**src/rtl/stall_ctrl.sv**
```systemverilog
// stall_ctrl: central stall controller for the five-stage MIPS pipeline.
// Detects forwarding-unsatisfiable data hazards and sequences the MDU busy window.
module stall_ctrl #(
    parameter int unsigned MULT_CYCLES = 5,
    parameter int unsigned DIV_CYCLES  = 10
) (
    input  logic        clk,
    input  logic        reset,
    input  logic [4:0]  D_rs,
    input  logic [4:0]  D_rt,
    input  logic [1:0]  D_Tuse_rs,
    input  logic [1:0]  D_Tuse_rt,
    input  logic        D_MD,
    input  logic [4:0]  E_A3,
    input  logic [1:0]  E_Tnew,
    input  logic [4:0]  M_A3,
    input  logic [1:0]  M_Tnew,
    input  logic        E_Start,
    input  logic        E_IsDiv,
    output logic        stall,
    output logic        PC_en,
    output logic        FD_en,
    output logic        DE_clr,
    output logic        md_busy,
    output logic        md_done,
    output logic [3:0]  md_cnt,
    output logic [31:0] stall_total
);

    localparam logic [3:0] MultLoad = 4'(MULT_CYCLES);
    localparam logic [3:0] DivLoad  = 4'(DIV_CYCLES);
    localparam logic [1:0] TuseNone = 2'd3;

    logic [3:0]  md_cnt_q, md_cnt_d;
    logic        md_done_q, md_done_d;
    logic [31:0] stall_total_q, stall_total_d;
    logic        rs_hz, rt_hz, md_hz;

    // A producer blocks an operand only if it writes that register and its
    // result becomes forwardable later than the consumer needs it.
    function automatic logic prod_hz(input logic [4:0] src, input logic [1:0] tuse,
                                     input logic [4:0] a3, input logic [1:0] tnew);
        return (a3 != 5'd0) && (src == a3) && (tuse < tnew);
    endfunction

    always_comb begin
        rs_hz = (D_Tuse_rs != TuseNone) &&
                (prod_hz(D_rs, D_Tuse_rs, E_A3, E_Tnew) ||
                 prod_hz(D_rs, D_Tuse_rs, M_A3, M_Tnew));
        rt_hz = (D_Tuse_rt != TuseNone) &&
                (prod_hz(D_rt, D_Tuse_rt, E_A3, E_Tnew) ||
                 prod_hz(D_rt, D_Tuse_rt, M_A3, M_Tnew));
    end

    assign md_busy = (md_cnt_q != 4'd0);
    assign md_hz   = D_MD && (E_Start || md_busy);
    assign stall   = rs_hz || rt_hz || md_hz;
    assign PC_en   = ~stall;
    assign FD_en   = ~stall;
    assign DE_clr  = stall;

    always_comb begin
        md_cnt_d = md_cnt_q;
        // A start while the unit is still occupied is ignored, never reloaded.
        if (E_Start && (md_cnt_q == 4'd0)) begin
            md_cnt_d = E_IsDiv ? DivLoad : MultLoad;
        end else if (md_cnt_q != 4'd0) begin
            md_cnt_d = md_cnt_q - 4'd1;
        end

        md_done_d = (md_cnt_q == 4'd1);

        stall_total_d = stall_total_q;
        if (stall && (stall_total_q != 32'hFFFF_FFFF)) begin
            stall_total_d = stall_total_q + 32'd1;
        end
    end

    always_ff @(posedge clk) begin
        if (reset) begin
            md_cnt_q      <= 4'd0;
            md_done_q     <= 1'b0;
            stall_total_q <= 32'd0;
        end else begin
            md_cnt_q      <= md_cnt_d;
            md_done_q     <= md_done_d;
            stall_total_q <= stall_total_d;
        end
    end

    assign md_cnt      = md_cnt_q;
    assign md_done     = md_done_q;
    assign stall_total = stall_total_q;

endmodule

```
**config.mk**
```make
export PLATFORM = asap7
export DESIGN_NAME = stall_ctrl
export DESIGN_NICKNAME = d
export VERILOG_FILES = /design/src/rtl/stall_ctrl.sv
export SDC_FILE = /design/constraint.sdc
export NUM_CORES = 1
export LEC_CHECK = 0
export ABC_AREA = 1
export BUFFER_PORTS_ARGS = -buffer_cell BUFx2_ASAP7_75t_R
export CAP_MARGIN = 20
export CELL_PAD_IN_SITES_DETAIL_PLACEMENT = 0
export CELL_PAD_IN_SITES_GLOBAL_PLACEMENT = 1
export CORE_MARGIN = 2
export CORE_UTILIZATION = 48
export CORNER = BC
export CTS_BUF_LIST = BUFx8_ASAP7_75t_R
export DETAILED_ROUTE_END_ITERATION = 7
export GPL_ROUTABILITY_DRIVEN = 1
export PLACE_DENSITY_LB_ADDON = 0.1
export SLEW_MARGIN = 40
export SYNTH_ARGS = -nofsm -noshare
export SYNTH_HDL_FRONTEND = slang
export SYNTH_SLANG_ARGS = --single-unit
```
**constraint.sdc**
```tcl
# times in ps, capacitances in fF
create_clock -name clk -period 390 [get_ports clk]
set_input_delay 58.5 -clock clk [delete_from_list [all_inputs] [get_ports clk]]
set_output_delay 58.5 -clock clk [all_outputs]
set_load 2 [all_outputs]
```
Word level (Yosys, flattened, before mapping)
Cells that the tools add are included.
{ "totals": {"reg_bits": 37, "latchBits": 0, "ramBits": 0, "mem_bits_ro": 0, "inputBits": 33, "out_inout_bits": 42, "wordCells": 44, "mem_count": 0} }
{ "classes": {"n_addsub": 2, "mul": 0, "n_div": 0, "order_cmp": 4, "eq_ne": 8, "shifts": 0, "mux": 3, "bitwise": 1, "n_reduce_logical": 23} }
{ "ops": {"columns": ["cell", "count"], "rows": [
  ["$add A32 B1 Y32 const B", 1],
  ["$ne A32 B32 Y1 const B", 1],
  ["$eq A5 B5 Y1", 4],
  ["$logic_and A1 B1 Y1", 13],
  ["$mux W4", 3],
  ["$reduce_bool A5 Y1", 2],
  ["$lt A2 B2 Y1", 4],
  ["$logic_or A1 B1 Y1", 5],
  ["$eq A4 B1 Y1 const B", 1],
  ["$logic_not A4 Y1", 1],
  ["$ne A2 B2 Y1 const B", 2],
  ["$reduce_bool A4 Y1", 1],
  ["$sub A4 B1 Y4 const B", 1],
  ["$reduce_bool A2 Y1", 1],
  ["$not A1 Y1", 1]
]} }

Logic depth before layout (Yosys ltp)
Gate-level depths: netlist of run 1.
{ "depth": {"depth_word": 8, "depth_mapped": 11, "depth_no_buf": 11} }

Worst setup path after synthesis of run 1
Ideal clock, no wire load.
{ "synth_timing": {"path_kind": "input -> output", "startpoint": "input D_rs[1]", "endpoint": "output PC_en", "arrival_ps": 224.8, "required_time_ps": 331.5, "path_slack_ps": 106.7, "path_stages": 10, "path_buffers": 2, "cell_sequence": "INVx1 OAI22x1 NOR2x1 NAND2x1 NOR2x1 OAI21x1 NAND2x1 NOR2x1 BUFx3 BUFx2"} }
{ "synth_via": {"elab_chain_cells": 8, "elab_cells_between_ends": 11, "cone_classes": "2 x eq/ne; 1 x bitwise; 8 x reduce/logical"} }
{ "synth_lines": {"columns": ["element", "line_no", "rtl"], "rows": [
  ["start, declared", "9", "input logic [4:0] D_rs,"],
  ["$eq A5 B5 Y1", "43", "return (a3 != 5'd0) && (src == a3) && (tuse < tnew);"],
  ["$logic_and A1 B1 Y1 (2 in a row)", "43", null],
  ["$logic_or A1 B1 Y1 *", "48", "(prod_hz(D_rs, D_Tuse_rs, E_A3, E_Tnew) ||"],
  ["$logic_and A1 B1 Y1 *", "47", "rs_hz = (D_Tuse_rs != TuseNone) &&"],
  ["$logic_or A1 B1 Y1 * (2 in a row)", "57", "assign stall = rs_hz || rt_hz || md_hz;"],
  ["$not A1 Y1 *", null, null],
  ["end, declared", "21", "output logic PC_en,"]
]} }
Mark *: on every way between the ends. The rest lies on a longest branch, timed or not.

Worst setup path in the final report of run 1
{ "layout_timing": {"startpoint": "register md_cnt_q[0] (netlist: md_cnt[0])", "endpoint": "output FD_en"} }
{ "layout_via": {"elab_chain_cells": 5} }
{ "layout_lines": {"columns": ["element", "line_no", "rtl"], "rows": [
  ["start, declared", "34", "logic [3:0] md_cnt_q, md_cnt_d;"],
  ["start signal, assigned", "85", "md_cnt_q <= md_cnt_d;"],
  ["$reduce_bool A4 Y1", "55", "assign md_busy = (md_cnt_q != 4'd0);"],
  ["$logic_or A1 B1 Y1", "56", "assign md_hz = D_MD && (E_Start || md_busy);"],
  ["$logic_and A1 B1 Y1", "56", null],
  ["$logic_or A1 B1 Y1", "57", null],
  ["$not A1 Y1", "59", "assign FD_en = ~stall;"],
  ["end, declared", "22", "output logic FD_en,"]
]} }
No other way between the ends.

==> results.md, run 1 <==
- Outcome: completed
- Wire length on M4: between 100 and 150 µm
- Count of pins on the block boundary: 75
- Detailed-route via count: between 3000 and 4000
- Cells resized by post-CTS repair: 0
- Most area-consuming cells after synthesis: DFFHQNx1, NOR2x1, XOR2x2
- TritonRoute pass-1 iters: 2
- Count of state elements after synthesis: 37
- Post-synth net total: roughly 400
- Type of destination of the critical path: output pin
- Final-layout fill cell count: around 540
- Cell at the root of the clock tree: BUFx8
- Post-DP HPWL: roughly 770 µm
- Number of setup violations in the final report: 0
- Skew-Pair Late Insertion Delay: ~37 ps
- Length of routed wiring on M2: between 300 and 400 µm
- Number of max-cap violations: 0
- Static Leakage: between 30 and 40 nW
- Clock buffers created by TritonCTS: 5
- CP dominant cell by count: NAND2x1
- Share of the synthesized area in the top cell type: approximately a quarter
- Setup clock skew after layout: a little under 3 ps
- Tightest Pin Transition: 146 ps
- Startpoint kind of the worst setup timing path: register
- Count of buffers from port buffering: between 70 and 80
- Post-route clock period utilization: between 70% and 80%
- Placed inst area: approximately 52 µm²
- Maximum number of pins on one net before global-route repair: 24
- Horizontal extent of the die: 13.7 µm
- Final Hold Fails: 0
- Largest stage delay on the critical path: between 40 and 50 ps
- Post-detailed-routing wire length: between 900 and 1000 µm
- Number of buffers inserted for hold repair after clock tree synthesis: 0
- Via count normalized by instance count: just over 6
- Critical Path AT: between 200 and 250 ps
- Average footprint of a synthesized cell: 0.121 µm²
- Count of distinct cell types in the synthesized netlist: 30
- Ratio of cells with drive above 1 in the final layout: between 30% and 40%
- Number of antenna diodes: 0
- Area leader, netlist: DFFHQNx1
- Synth-to-Final Area Change: 17.5%
- Placement row count: 35
- Unrepaired setup endpoints after global routing: no
- Post-CTS setup buffers: 0
- Area of the die: about 190 µm²
- Effective utilization at floorplan: around half
- Number of global-route vias before repair: between 3000 and 4000
- Clock tree from TritonCTS: done
- Sequential cell area fraction in the yosys report: between 20% and 30%
- Max VDD drop: 2930 µV
- Wire length of the first global-routing pass: around 1500 µm
- Placeable core region: 91.3 µm²
- Cell with the biggest individual delay on the critical path: DFFHQNx1
- Final #Nets: roughly 480
- Clock slew at reported path FFs: 12 ps
- Cell breakdown of the critical path: AND2x2, NAND2x1, NOR2x1, NAND2x1, NAND2x1, NAND2x1, NOR2x1, BUFx2
- Hold/Removal Path Class: register to register
- Final worst path period need: between 200 and 300 ps
- Highest clock rate: between 3000 and 4000 MHz
- Power per Cell Area: about 10000 mW/mm²
- # clock sinks: 37
- Count of mapped cells out of synthesis: 376
- GR Overflow Total: 0
- Deepest level of the CTS H-tree: 2
- Category of the most critical setup path: register to output pin
- Clock Tree Buf Depth: 2
- Headroom to the max-slew limit: 54.4%
- Final estimated routing congestion in global placement: between 0.5 and 0.6
- Synthesized cell area: approximately 46 µm²
- Avg WL per Cell: ~1.8 µm
- Post-detailed-route count of antenna-violating nets: 0
- Post-route DRC violation count: 0
- Summed negative setup slack over all endpoints: 0 ps
- Y dimension of the die: approximately 14 µm
- Worst Path Max Fanout: 4
- Number of pins with negative max-slew slack in the final report: 0
- Post-layout instance area: 53.5 µm²
- Number of warning messages in the yosys log: 1
- Detailed Route Iter0 Violations: 49
- Routed wl M3: ~440 µm
- Required time at the endpoint of the critical path: approximately 330 ps
- Global-route total usage across every layer: 6.06%
area by class of cell:
cell class                      count  area (µm²)  share of cell area [%]
Sequential cell                    37        10.8                    20.2
Tap cell                           70        2.04                    3.81
Clock inverter                      2       0.117                   0.218
Inverter                           61        2.70                    5.04
Clock buffer                        6        1.05                    1.96
Multi-Input combinational cell    266        31.1                    58.1
Timing Repair Buffer               78        5.74                    10.7
worst paths after layout:
kind              slack (ps)  depth (start not counted)            from         endpoint
hold reg to reg           40                          1       md_cnt[3]          md_done
hold / removal            40                          1       md_cnt[3]          md_done
setup / recovery         114                          8       md_cnt[0]            FD_en
setup reg to reg         117                         10  stall_total[0]  stall_total[25]
layout by cell type, fill, tap and decap left out, types with 3 or more instances in the layout:
| cell type | Yosys | final |
|---|---|---|
| XNOR2x2 | 7 | 7 |
| NAND2x1 | 26 | 26 |
| OAI21x1 | 34 | 34 |
| DFFHQNx1 | 37 | 37 |
| AO21x1 | 4 | 4 |
| OAI22x1 | 3 | 3 |
| OA21x2 | 4 | 4 |
| BUFx2 | 8 | 74 |
| AND2x2 | 21 | 21 |
| XOR2x2 | 31 | 31 |
| AOI21x1 | 25 | 25 |
| BUFx3 | 3 | 4 |
| NAND3x1 | 24 | 24 |
| INVx1 | 60 | 61 |
| BUFx8 | 0 | 6 |
| NOR3x1 | 3 | 3 |
| NOR2x1 | 59 | 59 |
| AND3x1 | 9 | 9 |
synth_stat cells:
master    count
INVx1        60
NOR2x1       59
DFFHQNx1     37
OAI21x1      34
XOR2x2       31
NAND2x1      26
AOI21x1      25
NAND3x1      24
AND2x2       21
AND3x1        9
BUFx2         8
XNOR2x2       7
AO21x1        4
OA21x2        4
BUFx3         3
NOR3x1        3
OAI22x1       3
AND4x1        2
AOI211x1      2
AOI22x1       2
NAND3x2       2
OR4x1         2
AND5x1        1
BUFx4f        1
INVx3         1
NAND2x2       1
NOR2x2        1
NOR3x2        1
OR3x1         1
OR5x1         1
state kept, by name, summed over array words and instances (netlist names):
name and cells:
stall_total 32, md_cnt 4, md_done 1
cell families after synthesis:
logic type	synth area share, %
simple gates	35.8
compound gates	19.1
buf+inv	8.03
xor+xnor	13.4
flops	23.7
power breakdown:
part | total (mW) | internal [mW] | switching (mW)
Combinational | 0.236 | 0.109 | 0.127
Sequential | 0.194 | 0.175 | 0.0193
Clock | 0.125 | 0.0714 | 0.0538
Total | 0.555 | 0.355 | 0.200
layer usage:
layer / GRT usage (%) / share of wire, % / up-vias
M4: 3.48 / 11 / 31
M3: 12.3 / 48 / 133
M1: - / - / 1332
M2: 11.9 / 38 / 1643
M7: 0 / 0 / -
M6: 0 / 0 / 0
M5: 1.77 / 2.7 / 0
stage by stage:
step	util, %	std cells	setup WS [ps]	power [mW]	hold WS (ps)
finish	58.6	520	114	0.555	40.5
global route	58.6	520	97.2	0.576	41.8
CTS	58.6	520	113	0.560	40.7
global placement	57.3	512	112	0.437	40.9
detailed placement	57.3	512	109	0.438	40.5
floorplan	-	376	107	0.386	38.5
critical path, delay by kind of cell, from the launching register on:
family / cells / cell delay [ps]
and+or+nand+nor: 7 / 112
buffers and inverters: 1 / 20
DFF: 1 / 45
Power figures use the tool's default switching activity.
==> run 2: changes to the inputs <==
--- a/config.mk
+++ b/config.mk
@@ -11,7 +11,7 @@
 export CELL_PAD_IN_SITES_DETAIL_PLACEMENT = 0
 export CELL_PAD_IN_SITES_GLOBAL_PLACEMENT = 1
 export CORE_MARGIN = 2
-export CORE_UTILIZATION = 48
+export CORE_UTILIZATION = 40
 export CORNER = BC
 export CTS_BUF_LIST = BUFx8_ASAP7_75t_R
 export DETAILED_ROUTE_END_ITERATION = 7
==> constraint.sdc (replaced) <==
# times in ps, capacitances in fF
create_clock -name clk -period 240 [get_ports clk]
set_input_delay 36 -clock clk [delete_from_list [all_inputs] [get_ports clk]]
set_output_delay 36 -clock clk [all_outputs]
set_load 2 [all_outputs]
==> results.md, run 2 (synthesis results as in run 1) <==
- Outcome: completed
- Combinational share of power: 45.9% (+3.4 points)
- Total power: 0.975 mW (+76%)
- Number of stages on the worst setup path: 9 (+1)
- Clock buffers created by TritonCTS: 5 (unchanged)
- Number of antenna diodes: 0 (unchanged)
- Number of setup violations in the final report: 0 (unchanged)
- Cell at the root of the clock tree: BUFx8
- Kind of cell with the highest combined delay on the critical path: simple AND/OR/NAND/NOR gates
- Switching portion of total power: 34.7% (-1.4 points)
- Final #Nets: 509 (+5.6%)
- Startpoint kind of the worst setup timing path: register
- Placed inst area: 54.4 µm² (+4.0%)
- Number of pins with negative max-slew slack in the final report: 0 (unchanged)
- Tightest Pin Transition: 67.1 ps (-78.7 ps)
- Worst hold slack after final layout: 31.7 ps (-8.72 ps)
- Most common library cell in the layout ignoring fill and taps: BUFx2
- Area of the die: 215 µm² (+14%)
- Least setup slack across all paths after layout: 5.03 ps (-109 ps)
- Maximum number of pins on one net before global-route repair: 20 (-17%)
- Static Leakage: 36.2 nW (+9.7%)
- Deepest level of the CTS H-tree: 2 (unchanged)
- Ratio of cells with drive above 1 in the final layout: 39.2% (+5.0 points)
- Part of the power in the clock network: 22.3% (-0.3 points)
- Synth-to-Final Area Change: 24.2%
- Required time at the endpoint of the critical path: 204 ps (-128 ps)
- Final worst path period need: approximately 230 ps
- Detailed-route via count: 3372 (+7.4%)
- Hold-critical path depth: 4 (+3)
- Max VDD drop: 8530 µV (+190%)
- Post-route DRC violation count: 0 (unchanged)
- Commonest cells after routing, fill and taps aside: BUFx2, INVx1, NOR2x1
- Category of the most critical setup path: register to output pin
- Post-detailed-route count of antenna-violating nets: 0 (unchanged)
- Final-layout fill cell count: 657 (+22%)
- Area of the multi-input gates: 31.3 µm² (+0.75%)
- Via count normalized by instance count: 6.10 (+1.0%)
- Post-route core utilization: 52.1% (-6.5 points)
- Sequential cell area in the final layout: 10.8 µm² (+0.27%)
- Avg WL per Cell: 1.82 µm (+2.4%)
- Final Hold Fails: 0 (unchanged)
- Post-layout instance area: 56.6 µm² (+5.7%)
- Cell breakdown of the critical path: AND2x2, NAND2x1, NOR2x1, NAND2x1, NAND2x1, INVx1, NOR2x1, NAND2x2, BUFx3
- Clock Tree Buf Depth: 2 (unchanged)
- Summed negative setup slack over all endpoints: 0 ps (unchanged)
- Number of global-route vias before repair: 3224 (+1.9%)
- Post-DP HPWL: 820 µm (+6.4%)
- Internal Pwr Total: 0.637 mW (+80%)
- Flip-flop count of the largest register, all copies and words added: 32 (unchanged)
- Unrepaired setup endpoints after global routing: yes
- Critical Path AT: 199 ps (-18 ps)
- Skew-Pair Late Insertion Delay: 36 ps (about the same)
- Worst Path Max Fanout: 3 (-1)
- Final estimated routing congestion in global placement: 0.542 (-0.61%)
- Placeable core region: 109 µm² (+19%)
- Effective utilization at floorplan: 41.9% (-7.9 points)
- Setup clock skew after layout: 1.80 ps (-1.09 ps)
- TritonRoute pass-1 iters: 2 (unchanged)
- Post-detailed-routing wire length: 1000 µm (+8.9%)
- Crit path buf inv count: 2 (+1)
- Cell depth of the worst flop-to-flop path: 9 (-1)
- Count of buffers from port buffering: 74 (unchanged)
- Number of max-cap violations: 0 (unchanged)
- Power per Cell Area: 17200 mW/mm² (+66%)
- Number of placed instances with taps included: 538 (+5.1%)
- Switching component of the power: 0.338 mW (+69%)
- Type of destination of the critical path: output pin
- Hold/Removal Path Class: input port to register
- Highest clock rate: about 4300 MHz
- Headroom to the max-slew limit: 79.0% (+25 points)
- Clock slew at reported path FFs: 11 ps (about the same)
- Dpl ws: 11.0 ps (-98.2 ps)
- Clock tree from TritonCTS: done
- Detailed Route Iter0 Violations: 55 (+12%)
- Wire length of the first global-routing pass: 1610 µm (+5.4%)
- Largest stage delay on the critical path: 37 ps (-8 ps)
- Count of pins on the block boundary: 75 (unchanged)
- Y dimension of the die: 14.7 µm (+6.8%)
- Cell with the biggest individual delay on the critical path: DFFHQNx1
- Global-route total usage across every layer: 5.72% (-0.34 points)
- # clock sinks: 37 (unchanged)
- Number of cells in the finished layout apart from fillers: 553 (+6.3%)
- GR Overflow Total: 0 (unchanged)
- Horizontal extent of the die: 14.7 µm (+6.8%)
- Post-route clock period utilization: slightly below 100%
- Reg power frac: 31.8% (-3.2 points)
- Placement row count: 38 (+8.6%)
- CP dominant cell by count: NAND2x1
## run 2: cell types whose count changed in the layout (fill, tap and decap cells not counted), sizes merged
cell,change
BUF,+28
INV,-1
## run 2: final timing paths
check | to | startpoint | slack (ps)
min reg2reg | md_done | md_cnt[3] | 40
min | md_cnt[0] | E_IsDiv | 32
max reg2reg | stall_total[20] | stall_total[1] | 12
max | stall | md_cnt[1] | 5
## run 2: what timing repair did
item,4_1_cts,5_1_grt
endpoints found under the hold margin,0,0
pin swaps,6,4
endpoints found under the setup margin,4,10
setup buffers,5,2
resized for setup,4,3
hold buffers,0,0
## run 2: final cells by class
cell class              count  area share [%]
repair buffers            105            14.5
multi-input cells         266            55.4
flip-flops and latches     37            19.1
inverters                  61            4.77
well taps                  76            3.92
clock inverters             1           0.103
clock buffers               7            2.16
## run 2: power groups by stage
stage	Sequential, mW	Clock, mW	Combinational, mW
after floorplan	0.321	0	0.313
after global routing	0.312	0.226	0.471
final	0.310	0.218	0.448
after detailed placement	0.317	0	0.422
after CTS	0.310	0.220	0.446
after global placement	0.318	0	0.422
## run 2: layer usage
metal / track usage, % / part of all wire (%) / wire [µm] / vias to the layer above
M7: 0 / 0 / 0 / -
M6: 0 / 0 / 0 / 0
M5: 2.24 / 6.9 / 69 / 0
M4: 2.14 / 7.4 / 74 / 58
M3: 10.4 / 44 / 441 / 131
M2: 13.2 / 42 / 418 / 1797
M1: - / - / - / 1386
## run 2: tightest hold or removal path, cell delays in order
cell and delay, ps:
BUFx2 10, OA21x2 16, INVx1 6, AND3x1 11
==> run 3: changes to the inputs <==
--- a/config.mk
+++ b/config.mk
@@ -11,7 +11,7 @@
 export CELL_PAD_IN_SITES_DETAIL_PLACEMENT = 0
 export CELL_PAD_IN_SITES_GLOBAL_PLACEMENT = 1
 export CORE_MARGIN = 2
-export CORE_UTILIZATION = 40
+export CORE_UTILIZATION = 39
 export CORNER = BC
 export CTS_BUF_LIST = BUFx8_ASAP7_75t_R
 export DETAILED_ROUTE_END_ITERATION = 7
==> results.md, run 3 (synthesis results as in run 1) <==
- Placed inst area: 54.4 µm² (unchanged)
- # clock sinks: 37 (unchanged)
- Required time at the endpoint of the critical path: 204 ps (about the same)
- Headroom to the max-slew limit: 71.7% (-7.3 points)
- Cell with the biggest individual delay on the critical path: DFFHQNx1
- Synth-to-Final Area Change: 25.0%
- Horizontal extent of the die: 14.8 µm (+0.93%)
- Detailed-route via count: 3303 (-2.0%)
- Commonest cells after routing, fill and taps aside: BUFx2, INVx1, NOR2x1
- Cell breakdown of the critical path: AND2x2, NAND2x2, NOR2x1, NAND2x1, NAND2x1, INVx1, NOR2x1, NAND2x2, BUFx3
- Final #Nets: 513 (+0.79%)
- Detailed Route Iter0 Violations: 33 (-40%)
- Startpoint kind of the worst setup timing path: register
- Clock Tree Buf Depth: 2 (unchanged)
- Clock slew at reported path FFs: 14 ps (+3 ps)
- Critical Path Sink: DE_clr
- Unrepaired setup endpoints after global routing: yes
- Placement row count: 39 (+2.6%)
- Number of antenna diodes: 0 (unchanged)
- Post-route clock period utilization: 98.3% (+0.41 points)
- Final-layout fill cell count: 654 (-0.46%)
- Post-detailed-routing wire length: 1010 µm (+0.40%)
- Placeable core region: 113 µm² (+4.2%)
- Hold/Removal Path Class: input port to register
- Post-detailed-route count of antenna-violating nets: 0 (unchanged)
- Length of routed wiring on M2: 399 µm (-4.5%)
- Skew-Pair Late Insertion Delay: 38 ps (+2 ps)
- Number of global-route vias before repair: 3229 (+0.16%)
- Worst Path Max Fanout: 3 (unchanged)
- Clock tree from TritonCTS: done
- Count of buffers from port buffering: 74 (unchanged)
- Number of max-cap violations: 0 (unchanged)
- Critical Path AT: 200 ps (about the same)
- Y dimension of the die: 14.8 µm (+0.93%)
- Crit path launch: md_cnt[0]
- Post-layout instance area: 56.9 µm² (+0.67%)
- Static Leakage: 36.6 nW (+1.2%)
- Maximum number of pins on one net before global-route repair: 20 (unchanged)
- Cell depth of the worst flop-to-flop path: 10 (+1)
- Wire length of the first global-routing pass: 1610 µm (unchanged)
- Cell at the root of the clock tree: BUFx8
- Total power: 0.984 mW (+0.87%)
- Number of setup violations in the final report: 0 (unchanged)
- Global-route total usage across every layer: 5.74% (+0.022 points)
- Routed wl M3: 477 µm (+8.2%)
- Final estimated routing congestion in global placement: 0.540 (-0.48%)
- Type of destination of the critical path: output pin
- Post-route DRC violation count: 0 (unchanged)
- Number of stages on the worst setup path: 9 (unchanged)
- GR Overflow Total: 0 (unchanged)
- Setup clock skew after layout: 2.70 ps (+0.902 ps)
- Count of pins on the block boundary: 75 (unchanged)
- Summed negative setup slack over all endpoints: 0 ps (unchanged)
- Max VDD drop: 5350 µV (-37%)
- Outcome: completed
- Via count normalized by instance count: 5.91 (-3.1%)
- Category of the most critical setup path: register to output pin
- Wire length on M4: 90 µm (+22%)
- Power per Cell Area: 17300 mW/mm² (+0.20%)
- Kind of cell with the highest combined delay on the critical path: simple AND/OR/NAND/NOR gates
- Ratio of cells with drive above 1 in the final layout: 39.9% (+0.71 points)
- Tightest Pin Transition: 90.6 ps (+23.5 ps)
- Startpoint of the most critical register-to-register path: stall_total[1]
- Highest clock rate: 4240 MHz (-0.42%)
- Flip-flop count of the largest register, all copies and words added: 32 (unchanged)
- Most common library cell in the layout ignoring fill and taps: BUFx2
- Number of pins with negative max-slew slack in the final report: 0 (unchanged)
- R2R setup slack: 13 ps (about the same)
- Clock buffers created by TritonCTS: 5 (unchanged)
- Final worst path period need: 236 ps (+0.984 ps)
- Deepest level of the CTS H-tree: 2 (unchanged)
- Post-DP HPWL: 819 µm (-0.22%)
- Number of placed instances with taps included: 538 (unchanged)
- Final Hold Fails: 0 (unchanged)
- Reg2Reg Capture Point: stall_total[3]
- Effective utilization at floorplan: 40.3% (-1.7 points)
- TritonRoute pass-1 iters: 2 (unchanged)
- Number of cells in the finished layout apart from fillers: 559 (+1.1%)
- Avg WL per Cell: 1.80 µm (-0.68%)
- Largest stage delay on the critical path: 39 ps (+2 ps)
- Area of the die: 219 µm² (+1.9%)
- Crit path buf inv count: 2 (unchanged)
run 3: cell types whose count changed in the layout (fill, tap and decap cells not counted):
cell     before  now
BUFx3        34   37
BUFx6f        1    2
BUFx8         7    5
INVx2         1    0
INVx3         1    3
INVx6         0    1
NAND2x1      24   23
NAND2x2       3    4
run 3: area by class of cell:
class	instances	area [µm²]	area share (%)
clock buffers	5	0.875	1.54
clock inverters	3	0.262	0.461
flip-flops and latches	37	10.8	19.0
inverters	61	2.70	4.74
multi-input cells	266	31.4	55.1
well taps	78	2.27	3.99
repair buffers	109	8.63	15.2
run 3: worst min path at each step:
stage,from,to,slack [ps],cells past startpoint
after floorplan,md_cnt[3],md_done,39,1
after global placement,md_cnt[3],md_done,43,1
after detailed placement,md_cnt[3],md_done,41,1
after CTS,E_IsDiv,md_cnt[0],28,4
after global routing,E_IsDiv,md_cnt[2],29,4
final,E_IsDiv,md_cnt[2],29,4
run 3: metal layers:
| layer | vias up | part of all wire, % | global-route usage (%) |
|---|---|---|---|
| M7 | - | 0 | 0 |
| M6 | 0 | 0 | 0 |
| M5 | 0 | 4.1 | 1.81 |
| M4 | 39 | 8.9 | 2.89 |
| M3 | 132 | 47 | 11.6 |
| M2 | 1738 | 40 | 11.7 |
| M1 | 1394 | - | - |
run 3: report_power, final:
part | leakage, nW | internal, mW | switching [mW]
logic | 29.6 | 0.238 | 0.233
registers | 6.12 | 0.285 | 0.0278
clock network | 0.957 | 0.103 | 0.0977
run 3: what timing repair did:
action / CTS / global route
hold buffers: 0 / 0
pin swaps: 4 / 4
setup buffers: 7 / 6
gates cloned: 0 / 0
setup endpoints to repair: 4 / 4
gates resized for setup: 2 / 5
run 3: stage by stage:
| stage | util (%) | hold WS [ps] | setup slack, ps |
|---|---|---|---|
| 2_1_floorplan | - | 38.5 | -4.69 |
| 3_3_place_gp | 48.1 | 42.7 | 13.4 |
| 3_5_place_dp | 48.1 | 40.9 | 10.0 |
| 4_1_cts | 49.8 | 28.3 | -0.105 |
| 5_1_grt | 50.3 | 28.8 | -6.14 |
| 6_report | 50.3 | 29.1 | 4.04 |
run 3: tightest hold or removal path: cells and delay by family:
family | cells | cell delay, ps
buf+inv | 2 | 16
compound gates | 1 | 16
simple gates | 1 | 11
